$ cat src/rtl/sec_timer_ctrl.sv
// rtl/sec_timer_ctrl.sv - 1 s prescaler plus BCD MM:SS up/down stopwatch FSM
// Optional SEC_TIMER_SAT_EN: up count saturates at 99:59 and enters DONE instead of wrapping.
module sec_timer_ctrl #(
  parameter int CLK_DIV = 24000000,
  parameter int DIV_W   = 25
) (
  input  logic       clk,
  input  logic       res,
  input  logic       start,
  input  logic       stop,
  input  logic       clear,
  input  logic       load,
  input  logic       mode,
  input  logic [7:0] preset_min,
  input  logic [7:0] preset_sec,
  output logic [7:0] min_bcd,
  output logic [7:0] sec_bcd,
  output logic       tick,
  output logic       running,
  output logic       done
);

  typedef enum logic [1:0] {S_IDLE, S_RUN, S_PAUSE, S_DONE} state_t;

  state_t           r_state;
  logic [DIV_W-1:0] r_presc;
  logic             r_mode;
  logic [7:0]       r_min;
  logic [7:0]       r_sec;
  logic             r_tick;
  logic             r_running;
  logic             r_done;

  logic [7:0] w_up_min, w_up_sec, w_dn_min, w_dn_sec;
  logic [7:0] w_pre_min, w_pre_sec;
  logic       w_presc_end, w_dn_zero, w_is_zero, w_at_max;

  function automatic logic [3:0] clamp_digit(input logic [3:0] d, input logic [3:0] lim);
    return (d > lim) ? lim : d;
  endfunction

  assign w_pre_min   = {clamp_digit(preset_min[7:4], 4'd9), clamp_digit(preset_min[3:0], 4'd9)};
  assign w_pre_sec   = {clamp_digit(preset_sec[7:4], 4'd5), clamp_digit(preset_sec[3:0], 4'd9)};
  assign w_presc_end = (r_presc == DIV_W'(CLK_DIV - 1));
  assign w_is_zero   = (r_min == 8'h00) && (r_sec == 8'h00);
  assign w_at_max    = (r_min == 8'h99) && (r_sec == 8'h59);
  assign w_dn_zero   = (w_dn_min == 8'h00) && (w_dn_sec == 8'h00);

  // Digit-wise carry chain; 99:59 naturally rolls to 00:00.
  always_comb begin
    w_up_min = r_min;
    w_up_sec = r_sec;
    if (r_sec[3:0] != 4'd9) begin
      w_up_sec[3:0] = r_sec[3:0] + 4'd1;
    end else begin
      w_up_sec[3:0] = 4'd0;
      if (r_sec[7:4] != 4'd5) begin
        w_up_sec[7:4] = r_sec[7:4] + 4'd1;
      end else begin
        w_up_sec[7:4] = 4'd0;
        if (r_min[3:0] != 4'd9) begin
          w_up_min[3:0] = r_min[3:0] + 4'd1;
        end else begin
          w_up_min[3:0] = 4'd0;
          w_up_min[7:4] = (r_min[7:4] != 4'd9) ? r_min[7:4] + 4'd1 : 4'd0;
        end
      end
    end
  end

  always_comb begin
    w_dn_min = r_min;
    w_dn_sec = r_sec;
    if (r_sec[3:0] != 4'd0) begin
      w_dn_sec[3:0] = r_sec[3:0] - 4'd1;
    end else begin
      w_dn_sec[3:0] = 4'd9;
      if (r_sec[7:4] != 4'd0) begin
        w_dn_sec[7:4] = r_sec[7:4] - 4'd1;
      end else begin
        w_dn_sec[7:4] = 4'd5;
        if (r_min[3:0] != 4'd0) begin
          w_dn_min[3:0] = r_min[3:0] - 4'd1;
        end else begin
          w_dn_min[3:0] = 4'd9;
          w_dn_min[7:4] = (r_min[7:4] != 4'd0) ? r_min[7:4] - 4'd1 : 4'd9;
        end
      end
    end
  end

  always_ff @(posedge clk) begin
    if (res) begin
      r_state   <= S_IDLE;
      r_presc   <= '0;
      r_mode    <= 1'b0;
      r_min     <= 8'h00;
      r_sec     <= 8'h00;
      r_tick    <= 1'b0;
      r_running <= 1'b0;
      r_done    <= 1'b0;
    end else begin
      r_tick <= 1'b0;
      if (clear) begin
        r_state   <= S_IDLE;
        r_presc   <= '0;
        r_min     <= 8'h00;
        r_sec     <= 8'h00;
        r_running <= 1'b0;
        r_done    <= 1'b0;
      end else if (load && (r_state != S_RUN)) begin
        r_state   <= S_IDLE;
        r_presc   <= '0;
        r_min     <= w_pre_min;
        r_sec     <= w_pre_sec;
        r_running <= 1'b0;
        r_done    <= 1'b0;
      end else begin
        case (r_state)
          S_RUN: begin
            if (w_presc_end) begin
              r_presc <= '0;
              r_tick  <= 1'b1;
              if (r_mode) begin
                r_min <= w_dn_min;
                r_sec <= w_dn_sec;
                if (w_dn_zero) begin
                  r_state   <= S_DONE;
                  r_running <= 1'b0;
                  r_done    <= 1'b1;
                end else if (stop) begin
                  r_state   <= S_PAUSE;
                  r_running <= 1'b0;
                end
              end
`ifdef SEC_TIMER_SAT_EN
              else if (w_at_max) begin
                r_state   <= S_DONE;
                r_running <= 1'b0;
                r_done    <= 1'b1;
              end
`endif
              else begin
                r_min <= w_up_min;
                r_sec <= w_up_sec;
                if (stop) begin
                  r_state   <= S_PAUSE;
                  r_running <= 1'b0;
                end
              end
            end else begin
              r_presc <= r_presc + DIV_W'(1);
              if (stop) begin
                r_state   <= S_PAUSE;
                r_running <= 1'b0;
              end
            end
          end
          // stop only has meaning in RUN/PAUSE, so it blocks start only when paused.
          S_IDLE, S_PAUSE: begin
            if (start && !(stop && (r_state == S_PAUSE))) begin
              r_mode <= mode;
              if (mode && w_is_zero) begin
                r_state <= S_DONE;
                r_done  <= 1'b1;
              end else begin
                r_state   <= S_RUN;
                r_running <= 1'b1;
              end
            end
          end
          default: ;
        endcase
      end
    end
  end

  assign min_bcd = r_min;
  assign sec_bcd = r_sec;
  assign tick    = r_tick;
  assign running = r_running;
  assign done    = r_done;

endmodule

$ cat config.mk
export PLATFORM = asap7
export DESIGN_NAME = sec_timer_ctrl
export DESIGN_NICKNAME = d
export VERILOG_FILES = /design/src/rtl/sec_timer_ctrl.sv
export SDC_FILE = /design/constraint.sdc
export NUM_CORES = 1
export LEC_CHECK = 0
export ABC_CLOCK_PERIOD_IN_PS = 355
export BUFFER_PORTS_ARGS = -buffer_cell BUFx2_ASAP7_75t_R
export CORE_UTILIZATION = 54
export CORNER = TC
export CTS_CLUSTER_SIZE = 28
export DETAILED_ROUTE_END_ITERATION = 12
export GPL_TIMING_DRIVEN = 1
export PLACE_DENSITY = 0.79
export SLEW_MARGIN = 20
export SYNTH_ARGS = -nofsm -noshare
export SYNTH_HDL_FRONTEND = slang
export SYNTH_SLANG_ARGS = --single-unit
$ cat constraint.sdc
# times in ps, capacitances in fF
create_clock -name clk -period 355 [get_ports clk]
set_clock_uncertainty 10 [all_clocks]
set_input_delay 35.5 -clock clk [delete_from_list [all_inputs] [get_ports clk]]
set_output_delay 35.5 -clock clk [all_outputs]
set_load 5 [all_outputs]
$ cat asap7_excerpts/config.mk
# Excerpt of asap7/config.mk
# A value set with ?= is a default, which the design's own settings replace.
export DONT_USE_CELLS          = *x1p*_ASAP7* *xp*_ASAP7*
export DONT_USE_CELLS          += SDF* ICG*
export IO_PLACER_H             ?= M4
export IO_PLACER_V             ?= M5
export MIN_ROUTING_LAYER       ?= M2
export MIN_CLK_ROUTING_LAYER   ?= M4
export MAX_ROUTING_LAYER       ?= M7
$ cat asap7_excerpts/tech.lef
# Excerpt of asap7/lef/asap7_tech_1x_201209.lef
LAYER M2
  TYPE ROUTING ;
  DIRECTION HORIZONTAL ;
  WIDTH 0.018 ;
  PITCH 0.045 0.036 ;
END M2
LAYER M3
  TYPE ROUTING ;
  DIRECTION VERTICAL ;
  PITCH 0.036 ;
  WIDTH 0.018 ;
END M3
LAYER M4
  TYPE ROUTING ;
  DIRECTION HORIZONTAL ;
  PITCH 0.048 ;
  WIDTH 0.024 ;
END M4
LAYER M5
  TYPE ROUTING ;
  DIRECTION VERTICAL ;
  PITCH 0.048 ;
  WIDTH 0.024 ;
END M5
LAYER M6
  TYPE ROUTING ;
  DIRECTION HORIZONTAL ;
  PITCH 0.064 ;
  WIDTH 0.032 ;
END M6
LAYER M7
  TYPE ROUTING ;
  DIRECTION VERTICAL ;
  PITCH 0.064 ;
  WIDTH 0.032 ;
  TYPE ROUTING ;
  DIRECTION VERTICAL ;
END M7
# Excerpt of asap7/lef/asap7sc7p5t_28_R_1x_220121a.lef
SITE asap7sc7p5t
  CLASS CORE ;
  SIZE 0.054 BY 0.270 ;
END asap7sc7p5t
$ cat asap7_excerpts/setRC.tcl
# Excerpt of asap7/setRC.tcl
# kohm/um and fF/um, for estimates until the routed wires are extracted.
set_layer_rc -layer M2 -resistance 4.62311E-02 -capacitance 1.84542E-01
set_layer_rc -layer M3 -resistance 3.63251E-02 -capacitance 1.53955E-01
set_layer_rc -layer M4 -resistance 2.03083E-02 -capacitance 1.89434E-01
set_layer_rc -layer M5 -resistance 1.93005E-02 -capacitance 1.71593E-01
set_layer_rc -layer M6 -resistance 1.18619E-02 -capacitance 1.76146E-01
set_layer_rc -layer M7 -resistance 1.25311E-02 -capacitance 1.47030E-01
set_wire_rc -signal -resistance 3.23151E-02 -capacitance 1.73323E-01
set_wire_rc -clock -resistance 5.13971E-02 -capacitance 1.44549E-01
$ cat asap7_excerpts/cells.lib
/* Parts of the Liberty data used for synthesis and timing (excerpt, values as in the source). It
   holds, for a selection of cell families, the type with the most instances after synthesis (run
   1). Some cells of the worst setup path after layout (run 1) are included. Some of that path's
   arcs have their delay table, in full. Where several tables fit an arc's edges, the slowest sets
   its delay; tables that set no delay on this path are left out. Further tables are examples, with
   their first few index points only. Units and nominal conditions, the same in each file, are given
   once. Other cells, attributes and tables are omitted. */
/* asap7/lib/NLDM/asap7sc7p5t_INVBUF_RVT_TT_nldm_220122.lib.gz */
library (asap7sc7p5t_INVBUF_RVT_TT_nldm_211120) {
  delay_model : table_lookup;
  capacitive_load_unit (1,ff);
  leakage_power_unit : "1pW";
  time_unit : "1ps";
  voltage_unit : "1V";
  input_threshold_pct_fall : 50;
  input_threshold_pct_rise : 50;
  nom_temperature : 25;
  nom_voltage : 0.7;
  output_threshold_pct_fall : 50;
  output_threshold_pct_rise : 50;
  slew_lower_threshold_pct_fall : 10;
  slew_lower_threshold_pct_rise : 10;
  slew_upper_threshold_pct_fall : 90;
  slew_upper_threshold_pct_rise : 90;
  operating_conditions (PVT_0P7V_25C) {
    process : 1;
    temperature : 25;
    voltage : 0.7;
  }
  cell (BUFx2_ASAP7_75t_R) {
    area : 0.0729;
    leakage_power () {
      value : 136.426;
    }
    pin (Y) {
      direction : output;
      function : "A";
    }
    pin (A) {
      direction : input;
      capacitance : 0.534279;
      rise_capacitance : 0.534279;
      fall_capacitance : 0.53423;
    }
  }
  cell (INVx1_ASAP7_75t_R) {
    area : 0.04374;
    leakage_power () {
      value : 51.1588;
    }
    pin (Y) {
      direction : output;
      function : "!A";
    }
    pin (A) {
      direction : input;
      capacitance : 0.619928;
      rise_capacitance : 0.619928;
      fall_capacitance : 0.619647;
    }
  }
}
/* asap7/lib/NLDM/asap7sc7p5t_SEQ_RVT_TT_nldm_220123.lib */
library (asap7sc7p5t_SEQ_RVT_TT_nldm_220123) {
  lu_table_template (delay_template_7x7) {
    variable_1 : input_net_transition;
    variable_2 : total_output_net_capacitance;
  }
  power_lut_template (passive_power_template_7x1) {
    variable_1 : input_transition_time;
  }
  cell (DFFHQNx1_ASAP7_75t_R) {
    area : 0.2916;
    leakage_power () {
      value : 229.737;
    }
    pin (QN) {
      direction : output;
      function : "IQN";
      timing () {
        related_pin : "CLK";
        timing_sense : non_unate;
        timing_type : rising_edge;
        cell_fall (delay_template_7x7) {
          index_1 ("5, 10, 20, 40, 80, 160, 320");
          index_2 ("0.72, 1.44, 2.88, 5.76, 11.52, 23.04, 46.08");
          values ( \
            "45.3965, 50.6291, 58.9449, 71.3712, 92.0028, 130.155, 205.035", \
            "47.1353, 52.3665, 60.6831, 73.1098, 93.7363, 131.906, 206.78", \
            "50.4067, 55.6394, 63.9543, 76.3841, 97.0178, 135.181, 210.049", \
            "56.0443, 61.2689, 69.5821, 82.014, 102.663, 140.816, 215.688", \
            "63.7522, 69.0054, 77.3232, 89.7627, 110.403, 148.556, 223.446", \
            "74.2208, 79.4393, 87.7537, 100.194, 120.85, 159.017, 233.905", \
            "88.24, 93.4425, 101.744, 114.199, 134.848, 173.039, 247.907" \
          );
        }
      }
    }
    pin (CLK) {
      direction : input;
      capacitance : 0.474736;
      rise_capacitance : 0.474467;
      fall_capacitance : 0.474736;
      internal_power () {
        when : "(!D * !QN)";
        fall_power (passive_power_template_7x1) {
          index_1 ("5, 10");
          values ( \
            "0.573837, 0.570405" \
          );
        }
      }
    }
    pin (D) {
      direction : input;
      capacitance : 0.558822;
      rise_capacitance : 0.558822;
      fall_capacitance : 0.555706;
    }
    ff (IQN,IQNN) {
      clocked_on : "CLK";
      next_state : "!D";
    }
  }
}
/* asap7/lib/NLDM/asap7sc7p5t_SIMPLE_RVT_TT_nldm_211120.lib.gz */
library (asap7sc7p5t_SIMPLE_RVT_TT_nldm_211120) {
  lu_table_template (delay_template_7x7_x1) {
    variable_1 : input_net_transition;
    variable_2 : total_output_net_capacitance;
  }
  cell (AND3x1_ASAP7_75t_R) {
    area : 0.08748;
    leakage_power () {
      value : 100.76;
    }
    pin (Y) {
      direction : output;
      function : "(A * B * C)";
    }
    pin (A) {
      direction : input;
      capacitance : 0.589755;
      rise_capacitance : 0.589102;
      fall_capacitance : 0.589755;
    }
    pin (B) {
      direction : input;
      capacitance : 0.553015;
      rise_capacitance : 0.553015;
      fall_capacitance : 0.541101;
    }
    pin (C) {
      direction : input;
      capacitance : 0.55229;
      rise_capacitance : 0.55229;
      fall_capacitance : 0.539277;
    }
  }
  cell (OR3x1_ASAP7_75t_R) {
    area : 0.08748;
    leakage_power () {
      value : 98.7865;
    }
    pin (Y) {
      direction : output;
      function : "(A) + (B) + (C)";
      timing () {
        related_pin : "C";
        timing_sense : positive_unate;
        timing_type : combinational;
        cell_fall (delay_template_7x7_x1) {
          index_1 ("5, 10, 20, 40, 80, 160, 320");
          index_2 ("0.72, 1.44, 2.88, 5.76, 11.52, 23.04, 46.08");
          values ( \
            "27.9606, 31.5357, 37.4773, 47.77, 66.8839, 104.335, 178.991", \
            "29.074, 32.6708, 38.621, 48.8835, 68.0187, 105.477, 180.134", \
            "31.1625, 34.7543, 40.6799, 50.9759, 70.111, 107.56, 182.219", \
            "34.8504, 38.4776, 44.4442, 54.7112, 73.8859, 111.315, 185.969", \
            "40.131, 43.9123, 50.0861, 60.5315, 79.814, 117.305, 191.944", \
            "47.9471, 51.9898, 58.5046, 69.3361, 88.8213, 126.511, 201.259", \
            "60.1479, 64.6324, 71.6151, 82.9485, 102.859, 140.383, 215.225" \
          );
        }
      }
    }
    pin (A) {
      direction : input;
      capacitance : 0.591509;
      rise_capacitance : 0.591509;
      fall_capacitance : 0.589412;
    }
    pin (B) {
      direction : input;
      capacitance : 0.553062;
      rise_capacitance : 0.541743;
      fall_capacitance : 0.553062;
    }
    pin (C) {
      direction : input;
      capacitance : 0.553348;
      rise_capacitance : 0.540973;
      fall_capacitance : 0.553348;
    }
  }
  cell (XOR2x2_ASAP7_75t_R) {
    area : 0.16038;
    pin (Y) {
      direction : output;
      function : "(A * !B) + (!A * B)";
      timing () {
        related_pin : "B";
        timing_sense : negative_unate;
        timing_type : combinational;
        when : "A";
        cell_rise (delay_template_7x7_x1) {
          index_1 ("5, 10, 20, 40, 80, 160, 320");
          index_2 ("1.44, 2.88, 5.76, 11.52, 23.04, 46.08, 92.16");
          values ( \
            "32.5345, 36.3248, 42.84, 54.7157, 77.7193, 123.356, 214.509", \
            "34.2749, 38.0655, 44.5554, 56.4433, 79.4343, 125.095, 216.234", \
            "37.7394, 41.5295, 48.0387, 59.902, 82.9035, 128.555, 219.702", \
            "43.6157, 47.4716, 53.9766, 65.8144, 88.7999, 134.452, 225.6", \
            "52.0016, 55.7896, 62.2897, 74.1808, 97.1982, 142.854, 233.986", \
            "63.9462, 67.7605, 74.2719, 86.1931, 109.219, 154.952, 246.014", \
            "81.2097, 85.0174, 91.5746, 103.507, 126.559, 172.199, 263.328" \
          );
        }
      }
    }
    pin (A) {
      direction : input;
      capacitance : 0.920837;
      rise_capacitance : 0.839147;
      fall_capacitance : 0.920837;
    }
    pin (B) {
      direction : input;
      capacitance : 0.972031;
      rise_capacitance : 0.972031;
      fall_capacitance : 0.964337;
    }
  }
}
; ---- Word-level counts from Yosys, hierarchy flattened
; Index checks and enable logic that the tools add are counted.
[word_totals]
ff_bits = 47
input_bits = 23
out_inout_bits = 19
elab_cells = 124
[op_classes]
addsub = 9
n_lt_le_gt_ge = 4
eq_ne = 17
muxes = 50
n_bitwise = 3
reduce_logical = 31
[op_table]
columns = operator, n
row1 = $mux 8, 12
row2 = $mux 4, 16
row3 = $logic_not 8->1, 4
row4 = $add 25x1->25 const B, 1
row5 = $eq 25x25->1 const B, 1
row6 = $mux 25, 1
row7 = $add 4x1->4 const B, 4
row8 = $reduce_bool 4->1, 4
row9 = $sub 4x1->4 const B, 4
row10 = $gt 4x4->1 const B, 3
row11 = $mux 1, 12
row12 = $mux 2, 6
row13 = $ne 2x2->1 const B, 6
row14 = $ne 4x4->1 const B, 3
row15 = $ne 3x2->1 const B, 3
row16 = $reduce_and 4->1, 2
row17 = $logic_and 1x1->1, 6
row18 = $reduce_and 3->1, 2
row19 = $reduce_and 6->1, 1
row20 = $reduce_bool 2->1, 3
row21 = $reduce_and 5->1, 1
row22 = $gt 4x3->1 const B, 1
row23 = $ne 4x3->1 const B, 1
row24 = $pmux 1 s2, 2
row25 = 11 further kinds, 15

; ---- Logic depth before layout (Yosys ltp)
; Gate-level depths: netlist (run 1).
[depth]
word_depth = 11
mapped_depth = 9
mapped_depth_nobuf = 6

; ---- Least setup slack after synthesis (run 1)
; Ideal clock, no wire load.
[synth_timing]
kind = flip-flop to flip-flop
start = register r_presc[10]
end = register r_presc[24]
setup_ps = 17.3
arrival_time_ps = 328.1
t_required_ps = 327.7
setup_slack_ps = -0.4
stages_incl_launch_ff = 7
path_buffers = 0
synth_period_minus_slack_ps = 355.4
path_cell_list = DFFHQNx1 > OR3x1 > OR5x1 > OR5x1 > OR4x1 > XOR2x2 > AND2x2
[synth_via]
elab_chain_len = 2
elab_cells_between_ends = 3
cone_classes = add/sub (1) / eq/ne (1) / mux (1)
[synth_rtl]
columns = item, line_no
row1 = "start, declared", 26  ; logic [DIV_W-1:0] r_presc;
row2 = "start signal, assigned", 152  ; r_presc <= r_presc + DIV_W'(1);
row3 = $add 25x1->25 / $eq 25x25->1 (equally long branches), "152, 44"
row4 = $mux 25 *, 121  ; if (w_presc_end) begin
; Every way passes the cells marked *; elsewhere a longest branch is shown, timed or not.
; A chain may end at the register's enable or synchronous reset.

; ---- Worst setup path in the final report (run 1)
[layout_timing]
start = register r_presc[12]
end = register r_presc[24]
; Same word-level chain as after synthesis.

; ---- Cells and area after synthesis (run 1), for the excerpt's cell types
[synth_cell_usage]
columns = cell_type, n, area_um2
row1 = DFFHQNx1, 47, 13.705
row2 = INVx1, 41, 1.793
row3 = AND3x1, 36, 3.149
row4 = OR3x1, 34, 2.974
row5 = BUFx2, 29, 2.114
row6 = XOR2x2, 7, 1.123
row7 = types not in the excerpt (27), 220, 23.430
row8 = total, 414, 48.289

; ---- Slew, load and delay along the final worst setup path (run 1)
; With extracted wires. A load is pins plus wire; the timer also models wire resistance, so a delay can differ from the table's value at that load.
[layout_launch]
kind = flip-flop to flip-flop
launch_clock_arrival_ps = 55.5
[layout_path_arcs]
columns = cell_type, pins, edges, wire_delay_in_ps, input_transition_ps, load_fF, arc_delay_ps, t_out_ps
row1 = DFFHQNx1, CLK to QN, rise to fall, 0.0, 42.6, 3.05, 70.7, 126.1
row2 = OR3x1, C to Y, fall to fall, 0.2, 36.6, 3.59, 46.0, 172.4
row3 = OR5x1, E to Y, fall to fall, 0.6, 32.3, 1.37, 54.5, 227.5
row4 = OR5x1, C to Y, fall to fall, 0.1, 21.7, 1.62, 51.8, 279.4
row5 = OR4x1, D to Y, fall to fall, 0.2, 23.4, 1.69, 45.3, 324.9
row6 = XOR2x2, B to Y, fall to rise, 0.2, 21.3, 0.73, 36.2, 361.3
row7 = AND2x2, B to Y, rise to rise, 0.1, 9.9, 0.64, 19.0, 380.4
[layout_capture]
arrival_time_ps = 380.4
t_required_ps = 391.0
setup_slack_ps = 10.6

==> results of run 1 <==
[logic make-up (layout without fill, tap and decap cells)]
logic type / after synthesis / in the layout / share of synthesized area (%)
DFF: 47 / 47 / 28.4
xor gates and xnor gates: 16 / 16 / 5.31
AOI/OAI and AO/OA: 93 / 93 / 21.7
and+or+nand+nor: 186 / 186 / 36.0
buffers and inverters: 72 / 132 / 8.57
[registers in the layout, summed over array words and instances (netlist names)]
signal,cells
sec_bcd,8
running,1
r_state,2
tick,1
done,1
r_mode,1
r_presc,25
min_bcd,8
[metal layers]
layer | wire length [µm] | share of wire, %
M3 | 531 | 52
M7 | 0 | 0
M5 | 24 | 2.3
M4 | 97 | 9.5
M6 | 0 | 0
M2 | 372 | 36
[cells in the mapped netlist]
cell	instances	area, µm²
OR2x2	8	0.700
NAND3x1	1	0.160
AND5x1	8	0.933
OA21x2	20	2.04
BUFx3	1	0.0875
AOI211x1	1	0.175
NOR3x1	1	0.160
BUFx2	29	2.11
AND4x1	16	1.63
OAI22x1	2	0.292
OA211x2	20	2.33
AO21x1	19	1.66
OAI21x1	15	1.75
AO32x1	2	0.233
OR4x1	18	1.84
AO221x1	2	0.292
OA222x2	1	0.175
AOI22x1	1	0.146
INVx1	41	1.79
DFFHQNx1	47	13.7
AND3x1	36	3.15
NAND2x1	21	1.84
AOI21x1	7	0.816
AND2x2	21	1.84
OR3x1	34	2.97
OA31x2	1	0.219
AO22x1	1	0.131
BUFx6f	1	0.146
OR5x1	8	0.933
AO31x2	1	0.233
XOR2x2	7	1.12
NOR2x1	14	1.22
XNOR2x2	9	1.44
[power breakdown]
| part | internal [mW] | total [mW] | switching [mW] |
|---|---|---|---|
| sequential | 0.159 | 0.161 | 0.00274 |
| clock | 0.0568 | 0.108 | 0.0511 |
| combinational | 0.0405 | 0.0850 | 0.0445 |
[metrics by stage]
step / worst slack, ps / hold slack, ps / total power [mW] / util (%) / area, µm²
floorplan: 1.25 / 44.0 / 0.237 / - / 48.3
global placement: 15.1 / 56.1 / 0.252 / 63.1 / 54.4
detailed placement: 10.0 / 56.1 / 0.253 / 63.1 / 54.4
CTS: 5.01 / 1.09 / 0.355 / 64.5 / 55.6
global route: 4.73 / 1.62 / 0.362 / 64.5 / 55.7
finish: 10.6 / 3.38 / 0.354 / 64.5 / 55.7
[placed cells by master (no fill, tap or decap), types with 14 or more instances in the layout]
cell type	n
DFFHQNx1	47
AND2x2	21
AND4x1	16
NAND2x1	21
BUFx3	40
OR3x1	34
OA21x2	20
AO21x1	19
OA211x2	20
OR4x1	17
OAI21x1	15
NOR2x1	14
INVx1	41
BUFx2	49
AND3x1	36
[worst min-delay path: stages]
cell and delay, ps:
BUFx2 16, OR2x2 26, AOI21x1 11
[timing repair]
action,CTS,global route
setup buffers,0,0
hold buffers,2,0
endpoints found under the hold margin,2,0
resized for setup,0,1
setup endpoints to repair,0,3
[area by class of cell]
cell class | instances | area, µm² | area share (%)
tap | 68 | 1.98 | 3.56
multi-input combinational | 295 | 30.5 | 54.7
clock buffer | 8 | 1.08 | 1.94
inverter | 41 | 1.79 | 3.22
sequential | 47 | 13.7 | 24.6
timing repair buffer | 83 | 6.63 | 11.9
[worst min path at each step]
stage                 endpoint  cells past startpoint
detailed placement  r_presc[5]                      2
floorplan           sec_bcd[3]                      2
finish              sec_bcd[6]                      3
CTS                 sec_bcd[6]                      3
global route        sec_bcd[1]                      3
global placement    r_presc[5]                      2
==> reports/qor.yml, run 1 <==
drt:
  via_per_inst: 7.55
  postRouteAntennaNets: 0
  drtPass1Iterations: 4
  wl_per_cell_um: 1.89
  drt_iter0_drc: 134
  dr_total_vias: 4092
  drc: 0
  wl_um: 1030
place:
  dp_hpwl_um: 780
  gp_congestion: 0.559
  port_buffers: 41
  place_inst: 532
worst_setup_path:
  reg2reg_from: "r_presc[12]"
  r2r_setup_slack_ps: 11
  max_stage_delay_ps: 71
  crit_buf_inv: 0
  path_delay_family: "simple AND/OR/NAND/NOR gates"
  cp_max_fo: 4
  cp-end-kind: "flip-flop"
  cpMaxStageDelayCell: "DFFHQNx1"
  crit_start: "r_presc[12]"
  r2r_cells: 6
  arrival_ps: 380
  cp-start-kind: "flip-flop"
  endpoint: "r_presc[24]"
  cp.depth: 6
  worst_path_most_repeated_cell: "OR5x1"
  cp_data_required_time_ps: 391
  cp_cell_sequence: "OR3x1 -> OR5x1 -> OR5x1 -> OR4x1 -> XOR2x2 -> AND2x2"
  reg2reg_to: "r_presc[24]"
  path_class: "reg2reg"
grt:
  track_usage_pct: 9.46
  grtUsagem2_pct: 21.4
  grt_remaining_overflow: 0
  grt_max_degree: 26
  grt_use_m4_pct: 1.74
  top_usage_layer: "M2"
  grt_pass1_vias: 3775
  m3_usage_pct: 20.3
  grt_pass1_wl_um: 1690
cells_and_area:
  nets: 496
  drive_gt1_share_pct: 38.0
  antennaDiodeCount: 0
  fillerInstances: 497
  syn_to_final_growth_pct: 15.2
  fin_cells: 542
job:
  cap_violations: 0
timing:
  timing.final.crit_share_pct: 97.0
  relSlewSlack_pct: 65.6
  tightest_slew_ps: 110
  setup_violations: 0
  grt_setup_unrepaired: "no"
  drv_slew: 0
  fmax_ghz: 2.90
  layout_min_cycle_time_ps: 344
  tns_ps: 0
  finalHoldViolCount: 0
die:
  dieArea_um2: 131
  start_util_pct: 56.0
  rows: 34
  ios: 42
  fp.dieH_um: 11.5
  coreArea_um2: 86.3
  fp.dieW_um: 11.5
cts:
  path_clk_slew_ps: 43
  cts_sinks: 47
  htreeDepth: 2
  clkLatencyLatePin_ps: 57
  cts_tree: "done"
  clk_path_buf_depth: 2
  numCtsBuffers: 5
  cts_root_buf: "BUFx2"
synthesis:
  syn-instance-count: 414
  synth.ff_latch_count: 47
  ys_types: 33
  yosysSeqAreaShare_pct: 28.4
  syn_area_per_cell_um2: 0.117
  yosysWarnings: 1
  syn_area_um2: 48.3
  syn_nets: 437
pwr:
  max-vdd-ir-drop_uv: 2130
  p_leak_nw: 53.6
  power.density_nw_per_um2: 6370
outcome:
  run_status: "finished clean"
worst_hold_path:
  min_path_type: "in2reg"
  holdCritStartpoint: "clear"
(Power assumes the default switching activity.)
==> run 2, diff against run 1 <==
- CORE_UTILIZATION: 54 -> 55
- CTS_BUF_LIST: unset -> BUFx8_ASAP7_75t_R
- PLACE_DENSITY: 0.79 -> 0.8
==> reports/qor.yml, run 2 (synthesis results as in run 1) <==
cts:
  clk_path_buf_depth: 2
  clkLatencyLatePin_ps: 49
  path_clk_slew_ps: 18
  cts.repair.resized: 0
  cts_root_buf: "BUFx8"
  htreeDepth: 2
  numCtsBuffers: 5
  cts_tree: "done"
  cts_sinks: 47
cells_and_area:
  antennaDiodeCount: 0
  regMostFlops: "r_presc"
  final_common_cell: "DFFHQNx1"
  largest_reg_flops: 25
  layout_common_cells: "DFFHQNx1, INVx1, BUFx2, BUFx3, AND3x1"
  fin_util_pct: 64.9
  drive_gt1_share_pct: 37.4
  nets: 495
  syn_to_final_growth_pct: 15.3
die:
  coreArea_um2: 85.8
  ios: 42
  fp.dieW_um: 11.4
  start_util_pct: 56.3
  dieArea_um2: 129
  rows: 34
  fp.dieH_um: 11.4
grt:
  grt_max_degree: 26
  grt_pass1_wl_um: 1720
  track_usage_pct: 10.1
  grt_remaining_overflow: 0
  grt_pass1_vias: 3892
place:
  gp_congestion: 0.558
  dp_hpwl_um: 790
  port_buffers: 41
  dp_slack_ps: 8.79
drt:
  drc: 0
  wl_per_cell_um: 1.93
  postRouteAntennaNets: 0
  wl_um: 1040
  dr_total_vias: 4109
  drtPass1Iterations: 4
  drt_iter0_drc: 164
  via_per_inst: 7.60
pwr:
  seqPwrFrac_pct: 45.2
  power.total_uw: 361
  pwr-share-comb_pct: 23.3
  power.density_nw_per_um2: 6480
  cellInternalPower_uw: 260
  switching_share_pct: 28.0
  switchingPower_uw: 101
  p_leak_nw: 53.9
  pwr-share-clk_pct: 31.4
  max-vdd-ir-drop_uv: 2100
worst_setup_path:
  cp-start-kind: "flip-flop"
  cp_max_fo: 12
  arrival_ps: 380
  cp_data_required_time_ps: 388
  cp-end-kind: "flip-flop"
  path_class: "reg2reg"
timing:
  relSlewSlack_pct: 59.7
  worst_slack_ps: 8.92
  layout_min_cycle_time_ps: 346
  fmax_ghz: 2.89
  grt_setup_unrepaired: "no"
  timing.final.crit_share_pct: 97.5
  setup_violations: 0
  finalHoldViolCount: 0
  tns_ps: 0
  drv_slew: 0
  tightest_slew_ps: 129
job:
  cap_violations: 0
outcome:
  run_status: "finished clean"
worst_hold_path:
  min_path_type: "in2reg"
## run 2: what timing repair did
item                                    CTS  global route
endpoints found under the hold margin     0             0
setup buffers                             0             0
endpoints found under the setup margin    0             3
hold buffers                              0             0
## run 2: through the flow
stage	hold WS [ps]	instances	instance area (µm²)
2_1_floorplan	44.0	414	48.3
3_3_place_gp	55.8	533	54.5
3_5_place_dp	56.7	533	54.5
4_1_cts	11.7	541	55.7
5_1_grt	11.7	541	55.7
6_report	12.7	541	55.7
## run 2: area by class of cell
class	count	area, µm²
Clock buffer	6	1.05
Tap cell	68	1.98
Inverter	41	1.79
Clock inverter	2	0.146
Sequential cell	47	13.7
Fill cell	463	30.1
Timing Repair Buffer	82	6.58
Multi-Input combinational cell	295	30.4
## run 2: worst paths after layout
check                                 from         end  slack (ps)  cells after the start
worst max-delay path            r_presc[5]  min_bcd[2]           9                      6
worst min register to register  r_presc[5]  r_presc[5]          57                      2
worst max register to register  r_presc[5]  min_bcd[2]           9                      6
worst min-delay path                  mode      r_mode          13                      2
## run 2: critical path, cell delays in order (launching register included)
cell,delay (ps)
DFFHQNx1,57
OR4x1,45
OR5x1,52
OR4x1,72
OA21x2,38
OR3x1,28
OA211x2,35
## run 2: power groups by stage
stage / logic, mW / clock network (mW) / registers, mW
CTS: 0.0833 / 0.114 / 0.163
finish: 0.0843 / 0.113 / 0.163
floorplan: 0.0698 / 0 / 0.168
global route: 0.0873 / 0.118 / 0.163
global placement: 0.0822 / 0 / 0.169
detailed placement: 0.0830 / 0 / 0.169
## run 2: layer usage
layer,vias up,global-route usage (%),wire [µm]
M4,32,2.27,99
M6,0,0,0
M3,273,22.6,543
M7,-,0,0
M5,0,1.92,25
M2,2200,21.9,374
M1,1604,-,-
